==> config.mk <==
export PLATFORM = asap7
export DESIGN_NAME = serial_tx_arbiter
export DESIGN_NICKNAME = d
export VERILOG_FILES = /design/src/rtl/serial_tx_arbiter_pkg.sv /design/src/rtl/serial_tx_arbiter_piso.sv /design/src/rtl/serial_tx_arbiter.sv
export SDC_FILE = /design/constraint.sdc
export NUM_CORES = 1
export LEC_CHECK = 0
export ABC_CLOCK_PERIOD_IN_PS = 310
export BUFFER_PORTS_ARGS = -buffer_cell BUFx2_ASAP7_75t_R
export CAP_MARGIN = 10
export CELL_PAD_IN_SITES_DETAIL_PLACEMENT = 1
export CELL_PAD_IN_SITES_GLOBAL_PLACEMENT = 2
export CORE_MARGIN = 1.2
export CORE_UTILIZATION = 35
export CORNER = TC
export DETAILED_ROUTE_END_ITERATION = 12
export PLACE_DENSITY = 0.81
export SYNTH_ARGS = -nofsm -noshare
export SYNTH_HDL_FRONTEND = slang
export SYNTH_HIERARCHICAL = 1
export SYNTH_MINIMUM_KEEP_SIZE = 0
export SYNTH_SLANG_ARGS = --single-unit
==> constraint.sdc <==
# times in ps, capacitances in fF
create_clock -name clk -period 310 [get_ports clk]
set_input_delay 31 -clock clk [delete_from_list [all_inputs] [get_ports clk]]
set_output_delay 31 -clock clk [all_outputs]
set_load 5 [all_outputs]
==> src/rtl/serial_tx_arbiter_pkg.sv <==
// Shared types and constants for the two-requester serial transmit arbiter.
// Holds the FSM encoding, the default frame width and the round-robin pick helper.
package serial_tx_arbiter_pkg;

  localparam int DEFAULT_WIDTH = 16;
  localparam int GAP_CNT_W     = 4;

  typedef enum logic [1:0] {
    ST_IDLE  = 2'd0,
    ST_SHIFT = 2'd1,
    ST_GAP   = 2'd2
  } state_e;

  // Returns {grant_valid, grant_index}; on a tie the rr pointer chooses.
  function automatic logic [1:0] rr_pick(input logic [1:0] req, input logic rr);
    logic [1:0] res;
    res = 2'b00;
    case (req)
      2'b01:   res = 2'b10;
      2'b10:   res = 2'b11;
      2'b11:   res = {1'b1, rr};
      default: res = 2'b00;
    endcase
    return res;
  endfunction

endpackage

==> src/rtl/serial_tx_arbiter_piso.sv <==
// Parallel-in/serial-out shift register: right shift with zero fill, LSB presented on q0.
// A load in the same cycle as a shift request wins.
module piso_shift_reg
  import serial_tx_arbiter_pkg::*;
#(
  parameter int WIDTH = DEFAULT_WIDTH
) (
  input  logic             clk,
  input  logic             reset,
  input  logic             load,
  input  logic             shift_en,
  input  logic [WIDTH-1:0] d,
  output logic             q0
);

  logic [WIDTH-1:0] shift_q;
  logic [WIDTH-1:0] shift_d;

  always_comb begin
    shift_d = shift_q;
    if (load) begin
      shift_d = d;
    end else if (shift_en) begin
      shift_d = {1'b0, shift_q[WIDTH-1:1]};
    end
  end

  always_ff @(posedge clk or posedge reset) begin
    if (reset) begin
      shift_q <= '0;
    end else begin
      shift_q <= shift_d;
    end
  end

  assign q0 = shift_q[0];

endmodule

==> src/rtl/serial_tx_arbiter.sv <==
// Round-robin arbiter sharing one PISO datapath between two word producers.
// Grants in IDLE, shifts WIDTH bits LSB-first with framing strobes, then idles GAP_CYCLES.
module serial_tx_arbiter
  import serial_tx_arbiter_pkg::*;
#(
  parameter int WIDTH      = DEFAULT_WIDTH,
  parameter int GAP_CYCLES = 1
) (
  input  logic             clk,
  input  logic             reset,
  input  logic [1:0]       req_i,
  input  logic [WIDTH-1:0] data0_i,
  input  logic [WIDTH-1:0] data1_i,
  output logic [1:0]       ack_o,
  output logic             ser_out,
  output logic             ser_valid,
  output logic             ser_last,
  output logic             grant_id,
  output logic             busy
);

  localparam int CNT_W = $clog2(WIDTH);

  state_e               state_q;
  logic [CNT_W-1:0]     bit_cnt_q;
  logic [CNT_W-1:0]     bit_cnt_d;
  logic [GAP_CNT_W-1:0] gap_cnt_q;
  logic [GAP_CNT_W-1:0] gap_cnt_d;
  logic                 rr_q;
  logic                 grant_q;

  logic [1:0]           pick;
  logic                 gnt_valid;
  logic                 gnt_idx;
  logic                 in_idle;
  logic                 in_shift;
  logic                 last_bit;
  logic                 gap_done;
  logic                 load;
  logic [WIDTH-1:0]     load_word;
  logic                 piso_q0;

  assign pick      = rr_pick(req_i, rr_q);
  assign gnt_valid = pick[1];
  assign gnt_idx   = pick[0];
  assign in_idle   = (state_q == ST_IDLE);
  assign in_shift  = (state_q == ST_SHIFT);
  assign last_bit  = (bit_cnt_q == CNT_W'(WIDTH - 1));
  assign gap_done  = (gap_cnt_q == GAP_CNT_W'(GAP_CYCLES - 1));
  assign bit_cnt_d = bit_cnt_q + CNT_W'(1);
  assign gap_cnt_d = gap_cnt_q + GAP_CNT_W'(1);

  // The ack is decoded combinationally so the producer sees it in the same cycle its word is sampled.
  always_comb begin
    ack_o = 2'b00;
    if (in_idle && gnt_valid) begin
      ack_o[gnt_idx] = 1'b1;
    end
  end

  assign load      = in_idle && gnt_valid;
  assign load_word = gnt_idx ? data1_i : data0_i;

  piso_shift_reg #(
    .WIDTH (WIDTH)
  ) u_piso (
    .clk      (clk),
    .reset    (reset),
    .load     (load),
    .shift_en (in_shift),
    .d        (load_word),
    .q0       (piso_q0)
  );

  always_ff @(posedge clk or posedge reset) begin
    if (reset) begin
      state_q   <= ST_IDLE;
      bit_cnt_q <= '0;
      gap_cnt_q <= '0;
      rr_q      <= 1'b0;
      grant_q   <= 1'b0;
    end else begin
      case (state_q)
        ST_IDLE: begin
          if (gnt_valid) begin
            grant_q   <= gnt_idx;
            rr_q      <= ~gnt_idx;
            bit_cnt_q <= '0;
            state_q   <= ST_SHIFT;
          end
        end
        ST_SHIFT: begin
          if (last_bit) begin
            bit_cnt_q <= '0;
            if (GAP_CYCLES > 0) begin
              gap_cnt_q <= '0;
              state_q   <= ST_GAP;
            end else begin
              grant_q <= 1'b0;
              state_q <= ST_IDLE;
            end
          end else begin
            bit_cnt_q <= bit_cnt_d;
          end
        end
        ST_GAP: begin
          if (gap_done) begin
            gap_cnt_q <= '0;
            grant_q   <= 1'b0;
            state_q   <= ST_IDLE;
          end else begin
            gap_cnt_q <= gap_cnt_d;
          end
        end
        default: begin
          state_q <= ST_IDLE;
        end
      endcase
    end
  end

  assign ser_out   = in_shift & piso_q0;
  assign ser_valid = in_shift;
  assign ser_last  = in_shift & last_bit;
  assign grant_id  = grant_q;
  assign busy      = ~in_idle;

endmodule
==> qor.yml, run 1 <==
m3_length_um: 233
diodes: 0
overflow: 0
drc: 0
num_rows: 31
ios: 43
critical_path_arrival_ps: 263
drtPass1Iterations: 3
post-place-ws_ps: 44.51
rsz0062_at_grt: "no"
synth_top_cell_by_area: "DFFASRHQNx1"
crit_fanout: 5
fin_crit_ps: 294.4
place_congestion: 0.5275
syn_area_per_cell_um2: 0.1277
routedWlPerCell_um: 1.560
vias_per_cell: 5.782
maxCapViolCount: 0
grt_pass1_wl_um: 884
syn_area_um2: 25.68
setup_viol: 0
hold_viol: 0
finalClockSkew_ps: 4.277
ir_drop_mv: 3.323
syn_inst: 201
yosysTopAreaCellShare_pct: 41.34
grt_max_degree: 18
grtUsageTotal_pct: 5.592
layout.nets: 314
power_density_nw_per_um2: 17460
die_y_um: 10.96
ys_warn_count: 33
dpl.hpwl_um: 401.8
tightest_slew_ps: 137.2
htreeDepth: 1
p_int_mw: 0.3569
cts-root-buf: "BUFx2"
p_leak_nw: 23.71
die-area_um2: 120.2
core_um2: 70.96
hp-class: "in -> reg"
synth_area_leaders: "DFFASRHQNx1 41%, AO21x1 10%, OA211x2 7.3%"
first_iter_violations: 20
fin_area_um2: 32.54
grt_pass1_vias: 1992
cp.required_ps: 279
min_period_over_period_pct: 94.96
p_switching_mw: 0.2113
postPlaceCellArea_um2: 31.30
syn_to_final_growth_pct: 26.75
fmax_mhz: 3397
cts.sinks: 28
power_frac_seq_pct: 34.9
drt-total-wl_um: 529
num_vias: 1960
area.sequential_um2: 10.61
crit_path_start_kind: "register"
finalPower_mw: 0.5682
m4_wirelength_um: 43
drive_above_1_share_pct: 41.88
status: "completed"
clock_path_buffers: 2
clk_pin_slew_ps: 48
multiInputGateArea_um2: 12.54
tritoncts: "built"
cp-end-kind: "output port"
io_buffers: 42
switching_share_pct: 37.18
start_util_pct: 36.18
synth-seq-area-share_pct: 41.34
cts_buffers: 3
fin_tns_setup_ps: 0
slew_headroom_pct: 57.13
worstSkewPairLatency_ps: 52
comb_power_share_pct: 55.7
slew_viol_final: 0
setup.worst_path.class: "reg -> out"
drt.antenna.violating_nets: 0
setup_ws_ps: 15.63
die_x_um: 10.96
wl_m2_um: 224
power_frac_clock_pct: 9.3
fill_cells: 509
synth_cell_types: 25
ys_ff_latch: 28
==> layout make-up <==
class,count,share of cell area [%]
multi-input cells,128,38.53
flip-flops and latches,28,32.62
repair buffers,58,14.02
well taps,62,5.556
inverters,31,4.301
tie cells,28,3.763
clock buffers,4,1.210
==> worst max-delay path: stages, from the launching register on <==
cell         delay [ps]
DFFASRHQNx1          86
OR3x1                41
OR4x2                47
INVx1                10
BUFx2                27
==> routing by layer <==
layer / part of all wire (%) / vias to the layer above / track usage [%]
M6: 0 / 0 / 0
M3: 44 / 81 / 9.917
M7: 0 / - / 0
M5: 5.5 / 0 / 2.604
M1: - / 792 / -
M2: 42 / 1061 / 13.32
M4: 8.1 / 26 / 1.653
==> cells in the mapped netlist <==
master,number
OR5x1,1
AO21x1,30
NAND3x1,1
AND2x2,20
OR3x1,3
OAI21x1,7
INVx4,1
NOR2x1,1
BUFx6f,3
INVx1,30
NAND2x1,19
OR4x1,2
OA21x2,2
DFFASRHQNx1,28
OR2x2,2
AND3x1,4
TIEHIx1,2
OA211x2,16
BUFx2,8
BUFx3,1
AND4x1,2
AOI21x1,5
OR4x2,2
AO21x2,10
OAI22x1,1
==> power groups by stage <==
stage | Sequential, mW | Combinational [mW] | Clock (mW)
after floorplan | 0.198 | 0.275 | 0
after global placement | 0.203 | 0.306 | 0
after detailed placement | 0.203 | 0.309 | 0
after CTS | 0.199 | 0.313 | 0.0542
after global routing | 0.201 | 0.335 | 0.0575
final | 0.198 | 0.317 | 0.0531
==> worst paths after layout <==
| path | startpoint | endpoint | slack (ps) | cells past startpoint |
|---|---|---|---|---|
| worst max-delay path | bit_cnt_q[1] | ser_last | 16 | 4 |
| worst min-delay path | data0_i[10] | u_piso/shift_q[10] | 8 | 3 |
| worst max register to register | bit_cnt_q[1] | gap_cnt_q[1] | 69 | 5 |
| worst min register to register | bit_cnt_q[2] | bit_cnt_q[2] | 58 | 1 |
| max in group asynchronous | reset | u_piso/shift_q[9] | 260 | 3 |
| min in group asynchronous | reset | gap_cnt_q[3] | 12 | 3 |
==> logic make-up after synthesis <==
| kind of cell | Yosys count | synth area share [%] |
|---|---|---|
| AOI/OAI and AO/OA | 71 | 28.28 |
| buffers and inverters | 43 | 9.767 |
| DFF | 28 | 41.34 |
| other | 2 | 0.3407 |
| and+or+nand+nor | 57 | 20.27 |
==> through the flow <==
step	utilization (%)	hold WS, ps	std cells
after global placement	44.11	60.00	326
after floorplan	-	34.60	227
after CTS	45.39	6.558	336
after global routing	45.86	3.073	339
after detailed placement	44.11	60.09	326
final	45.86	7.674	339
==> registers in the layout (all words and copies together), names as in the netlist <==
signal          flops
bit_cnt_q           4
gap_cnt_q           4
grant_id            1
rr_q                1
state_q             2
u_piso/shift_q     16
==> placed cells by master, fill, tap and decap left out, drive strengths merged <==
cell       netlist  final
OR2              2      2
OA211           16     16
OR3              3      3
OA21             2      2
AND2            20     20
TIEHI            2     28
BUF             12     62
NAND3            1      1
OR5              1      1
AND4             2      2
AND3             4      4
OAI21            7      7
NOR2             1      1
AOI21            5      5
DFFASRHQN       28     28
NAND2           19     19
INV             31     31
AO21            40     40
OAI22            1      1
OR4              4      4
==> timing repair <==
item,CTS,global route
hold buffers,1,0
resized for setup,0,2
setup buffers,5,3
setup endpoints to repair,2,2
pin swaps,2,1
hold endpoints to repair,12,0
gates cloned,0,0
(Power assumes the default switching activity.)
==> run 2: changes to the inputs <==
- ABC_AREA: default -> 1
- CORE_UTILIZATION: 35 -> 36
- TNS_END_PERCENT: default -> 20
==> run 2 against run 1 <==
Effect of this change:
- final cell count increased by 5.0%
- synthesized cell count rose by 11%
- utilization shrank 0.32 points
- synthesized area is 15% higher
- sequential cell count stayed put
- register-to-register slack worse by 48 ps
- first-iteration DRC count rose by 15%
- critical path type unchanged
- sequential power down 10%
==> qor.yml, run 2 <==
crit_path_start: "state_q[1]"
cts_buffers: 3
start_util_pct: 38.07
crit_fanout: 11
synth_top_cell_by_area: "DFFASRHQNx1"
overflow: 0
ys.flop_type: "DFFASRHQNx1"
ir_drop_mv: 3.940
yosysTopAreaCellShare_pct: 36.00
tritoncts: "built"
hold_viol: 0
grt_pass1_wl_um: 935
worst_path_largest_cell_delay_ps: 87
cpMaxStageDelayCell: "DFFASRHQNx1"
tightest_slew_ps: 141.5
min_period_over_period_pct: 94.91
drt-total-wl_um: 557
fin_tns_setup_ps: 0
ys_ff_latch: 28
synth_area_leaders: "DFFASRHQNx1 36%, OAI21x1 10%, AND2x2 9.2%"
layout.nets: 329
critical_path_arrival_ps: 263
syn_area_um2: 29.48
power_density_nw_per_um2: 15980
worstSkewPairLatency_ps: 55
syn_to_final_growth_pct: 19.63
grtUsageTotal_pct: 5.327
ys_async_sr_fraction_pct: 100.0
drt.antenna.violating_nets: 0
p_leak_nw: 25.25
clk_pin_slew_ps: 52
slew_headroom_pct: 55.79
finalClockSkew_ps: 6.591
grt_max_degree: 44
reg2reg_from: "state_q[1]"
r2r_cells: 6
drtPass1Iterations: 3
ys_warn_count: 33
vias_per_cell: 5.624
grt_pass1_vias: 2055
hp-class: "in -> async"
dpl.hpwl_um: 437
crit_buf_inv: 3
cts.sinks: 28
maxCapViolCount: 0
synth-seq-area-share_pct: 36.00
cp.required_ps: 279
yosysMostFrequentCell: "AND2x2"
cp_cell_sequence: "INVx2 > NOR2x2 > NAND3x2 > INVx1 > BUFx2"
cts-root-buf: "BUFx2"
setup.worst_path.class: "reg -> out"
synth_cell_types: 28
htreeDepth: 1
path_delay_family: "flip-flops"
cp_num_cells: 5
largest_register_ff_count: 16
instances_no_fill: 356
num_vias: 2002
drive_above_1_share_pct: 40.75
die-area_um2: 131.1
drc: 0
syn_inst: 223
rsz0062_at_grt: "no"
clock_path_buffers: 2
first_iter_violations: 23
fmax_mhz: 3399
num_rows: 32
layout_common_cells: "46 x BUFx2, 31 x AND2x2, 28 x DFFASRHQNx1, 28 x TIEHIx1, 26 x OAI21x1"
finalPower_mw: 0.5635
die_x_um: 11.45
ys_top_cells_by_count: "31 x AND2x2, 28 x DFFASRHQNx1, 26 x OAI21x1, 22 x NOR2x1, 18 x INVx1"
place_congestion: 0.5346
diodes: 0
core_um2: 77.45
final_common_cell: "BUFx2"
slew_viol_final: 0
syn_area_per_cell_um2: 0.1322
cp-end-kind: "output port"
io_buffers: 42
place_inst: 349
die_y_um: 11.45
fin_crit_ps: 294.2
routedWlPerCell_um: 1.565
largest-register: "u_piso/shift_q"
crit_path_start_kind: "register"
reg_top3: "u_piso/shift_q x16, bit_cnt_q x4, gap_cnt_q x4"
ios: 43
setup_viol: 0
status: "completed"
[run 2: changes by cell type after synthesis, moves of 11 or more]
cell,delta
OA211x2,-16
AO21x1,-20
NOR2x1,+21
AND2x2,+11
INVx1,-12
NAND2x2,+11
OAI21x1,+19
OR3x1,+13
[run 2: routing by layer]
metal | routed length [um] | up-vias | track usage (%)
M1 | - | 816 | -
M2 | 223 | 1096 | 11.29
M3 | 275 | 62 | 10.90
M4 | 33 | 28 | 2.032
M5 | 26 | 0 | 1.668
M6 | 0 | 0 | 0
M7 | 0 | - | 0
[run 2: kinds of logic after synthesis]
| kind of cell | share of synthesized area (%) |
|---|---|
| AND/OR/NAND/NOR | 34.67 |
| AO/OA/AOI/OAI | 19.19 |
| buffers and inverters | 9.298 |
| flip-flops | 36.00 |
| other | 0.2967 |
| XOR/XNOR | 0.5440 |
[run 2: final cells by class]
| type | instances | area [um2] |
|---|---|---|
| tap | 64 | 1.866 |
| timing repair buffer | 50 | 3.805 |
| multi-input combinational | 157 | 16.17 |
| clock inverter | 1 | 0.07290 |
| tie | 28 | 1.225 |
| inverter | 25 | 1.298 |
| sequential | 28 | 10.61 |
| clock buffer | 3 | 0.2187 |
| fill | 551 | 42.18 |
[run 2: metrics by stage]
step	cell area (um2)	hold WS [ps]	utilization [%]	setup slack, ps
3_3_place_gp	34.60	59.11	44.67	24.75
5_1_grt	35.27	5.827	45.54	3.854
6_report	35.27	7.812	45.54	15.77
4_1_cts	34.96	7.531	45.14	1.809
3_5_place_dp	34.60	58.99	44.67	20.90
2_1_floorplan	30.62	34.60	-	9.625
[run 2: what timing repair did]
action	4_1_cts	5_1_grt
endpoints found under the setup margin	0	1
setup buffers	0	2
hold buffers	1	0
hold endpoints to repair	12	0
resized for setup	0	1
[run 2: worst register-to-register path, delay by kind of cell, from the launching register on]
kind	cells	stage delay, ps
AOI/OAI and AO/OA	1	36
and+or+nand+nor	3	105
DFF	1	85
buffers and inverters	2	49
[run 2: power by group]
group / internal (mW) / total (mW) / switching [mW]
logic: 0.138 / 0.340 / 0.202
clock network: 0.0115 / 0.0455 / 0.0339
registers: 0.146 / 0.178 / 0.0316
[run 2: path summary, 6_finish.rpt]
check / endpoint / slack, ps
min in group clk: u_piso/shift_q[15] / 9
setup / recovery: ser_last / 16
hold reg to reg: u_piso/shift_q[15] / 59
setup reg to reg: u_piso/shift_q[6] / 20
hold / removal: bit_cnt_q[1] / 8
max in group asynchronous: u_piso/shift_q[2] / 258
==> run 3: changes to the inputs <==
- ABC_CLOCK_PERIOD_IN_PS: 310 -> 280
- clock period: 310 -> 280 ps (I/O delays scaled with it)
==> run 3 against run 2 <==
Effect of this change:
- register-to-register slack worse by 9.5 ps
- clock skew rose by 1.6 ps
- wire length rose by 2.2%
- power up 23%
- count of clock-buffer cells in the layout stayed put
- hold slack worse by 2.3 ps
- first-iteration DRC count grew 43%
- global-route usage grew 0.14 points
==> qor.yml, run 3 (synthesized netlist as in run 2, its figures left out) <==
die_y_um: 11.45
p_leak_nw: 29.36
grtUsageTotal_pct: 5.464
place_congestion: 0.5386
switching_share_pct: 45.04
cp-end-kind: "output port"
drive_above_1_share_pct: 44.66
cts-root-buf: "BUFx2"
cts.sinks: 28
worstSkewPairLatency_ps: 56
p_int_mw: 0.3796
fin_crit_ps: 270.4
tritoncts: "built"
routedWlPerCell_um: 1.525
power_density_nw_per_um2: 18460
syn_to_final_growth_pct: 26.90
drc: 0
hp-class: "in -> async"
num_vias: 2106
grt_pass1_vias: 2093
hold_viol: 0
htreeDepth: 1
comb_power_share_pct: 64.6
clk_pin_slew_ps: 55
fmax_mhz: 3698
crit_path_start_kind: "register"
core_um2: 77.45
slew_headroom_pct: 55.19
layout_common_cells: "43 x BUFx2, 31 x AND2x2, 28 x DFFASRHQNx1, 28 x TIEHIx1, 26 x OAI21x1"
die_x_um: 11.45
p_switching_mw: 0.3110
slew_viol_final: 0
first_iter_violations: 33
start_util_pct: 38.07
overflow: 0
maxCapViolCount: 0
rsz0062_at_grt: "yes"
cpMaxStageDelayCell: "DFFASRHQNx1"
die-area_um2: 131.1
largest_register_ff_count: 16
io_buffers: 42
drt.antenna.violating_nets: 0
ios: 43
clock_path_buffers: 2
fin_util_pct: 48.31
crit_fanout: 3
diodes: 0
drtPass1Iterations: 4
tightest_slew_ps: 143.4
final_common_cell: "BUFx2"
min_period_over_period_pct: 96.58
num_rows: 32
cp.required_ps: 252
fill_cells: 551
vias_per_cell: 5.646
fin_tns_setup_ps: 0
cts_buffers: 3
reg_top3: "u_piso/shift_q x16, bit_cnt_q x4, gap_cnt_q x4"
grt_pass1_wl_um: 959
layout.nets: 346
status: "completed"
largest-register: "u_piso/shift_q"
dpl.hpwl_um: 418.9
finalClockSkew_ps: 8.232
critical_path_arrival_ps: 242
worst_path_largest_cell_delay_ps: 71
power_frac_clock_pct: 7.5
setup_viol: 0
setup.worst_path.class: "reg -> out"
drt-total-wl_um: 569
cp_cell_sequence: "BUFx3 > INVx3 > NOR2x2 > BUFx12f > NAND3x2 > INVx2 > BUFx6f"
power_frac_seq_pct: 27.9
ir_drop_mv: 4.866
grt_max_degree: 44
-- run 3: cell count changes in the layout (fill, tap and decap cells not counted), moves of 2 or more --
cell / previous run / this run
BUFx2: 46 / 43
BUFx3: 6 / 19
BUFx6f: 1 / 4
INVx1: 18 / 16
-- run 3: power by group through the flow --
stage | registers (mW) | clock network, mW | logic (mW)
after floorplan | 0.197 | 0 | 0.348
after global placement | 0.201 | 0 | 0.373
after detailed placement | 0.201 | 0 | 0.375
after CTS | 0.194 | 0.0528 | 0.421
after global routing | 0.196 | 0.0567 | 0.471
final | 0.193 | 0.0517 | 0.446
-- run 3: path summary, 6_finish.rpt --
check	start	end	slack [ps]	cells past startpoint
min in group clk	data1_i[15]	u_piso/shift_q[15]	6	4
setup / recovery	state_q[1]	ser_last	10	7
max in group asynchronous	reset	u_piso/shift_q[2]	230	3
hold / removal	reset	bit_cnt_q[1]	5	3
hold reg to reg	u_piso/shift_q[15]	u_piso/shift_q[15]	56	1
setup reg to reg	state_q[1]	u_piso/shift_q[0]	11	8
-- run 3: final cells by class --
type | instances | area (um2) | share of cell area, %
clock buffers | 3 | 0.2187 | 0.5846
clock inverters | 1 | 0.07290 | 0.1949
inverters | 25 | 1.400 | 3.741
multi-input cells | 157 | 16.17 | 43.22
flip-flops and latches | 28 | 10.61 | 28.37
well taps | 64 | 1.866 | 4.988
tie cells | 28 | 1.225 | 3.274
repair buffers | 67 | 5.847 | 15.63
-- run 3: per-stage QoR --
stage / setup WS, ps / area (um2) / std cells / total power [mW] / hold slack (ps)
6_report: 9.578 / 37.41 / 373 / 0.6906 / 5.468
5_1_grt: -3.625 / 37.41 / 373 / 0.7238 / 3.661
4_1_cts: -1.696 / 36.32 / 363 / 0.6675 / 4.359
3_5_place_dp: 4.668 / 34.73 / 349 / 0.5765 / 58.26
3_3_place_gp: 11.37 / 34.73 / 349 / 0.5735 / 57.77
2_1_floorplan: -12.25 / 30.63 / 249 / 0.5450 / 31.60
-- run 3: critical path, delay by kind of cell (launching register included) --
kind,cells,cell delay [ps]
buffers and inverters,5,86
flip-flops,1,71
AND/OR/NAND/NOR,2,31
-- run 3: what timing repair did --
item                       4_1_cts  5_1_grt
gates resized for setup          6        9
setup endpoints to repair        3        5
hold buffers                     1        0
pin swaps                        2        2
hold endpoints to repair        20        0
gates cloned                     1        0
setup buffers                    8       10
-- run 3: metal layers --
layer	GRT usage, %	routed length [um]	share of wire [%]
M7	0	0	0
M6	0	0	0
M5	1.853	27	4.7
M4	2.062	30	5.3
M3	10.58	271	48
M2	12.19	238	42
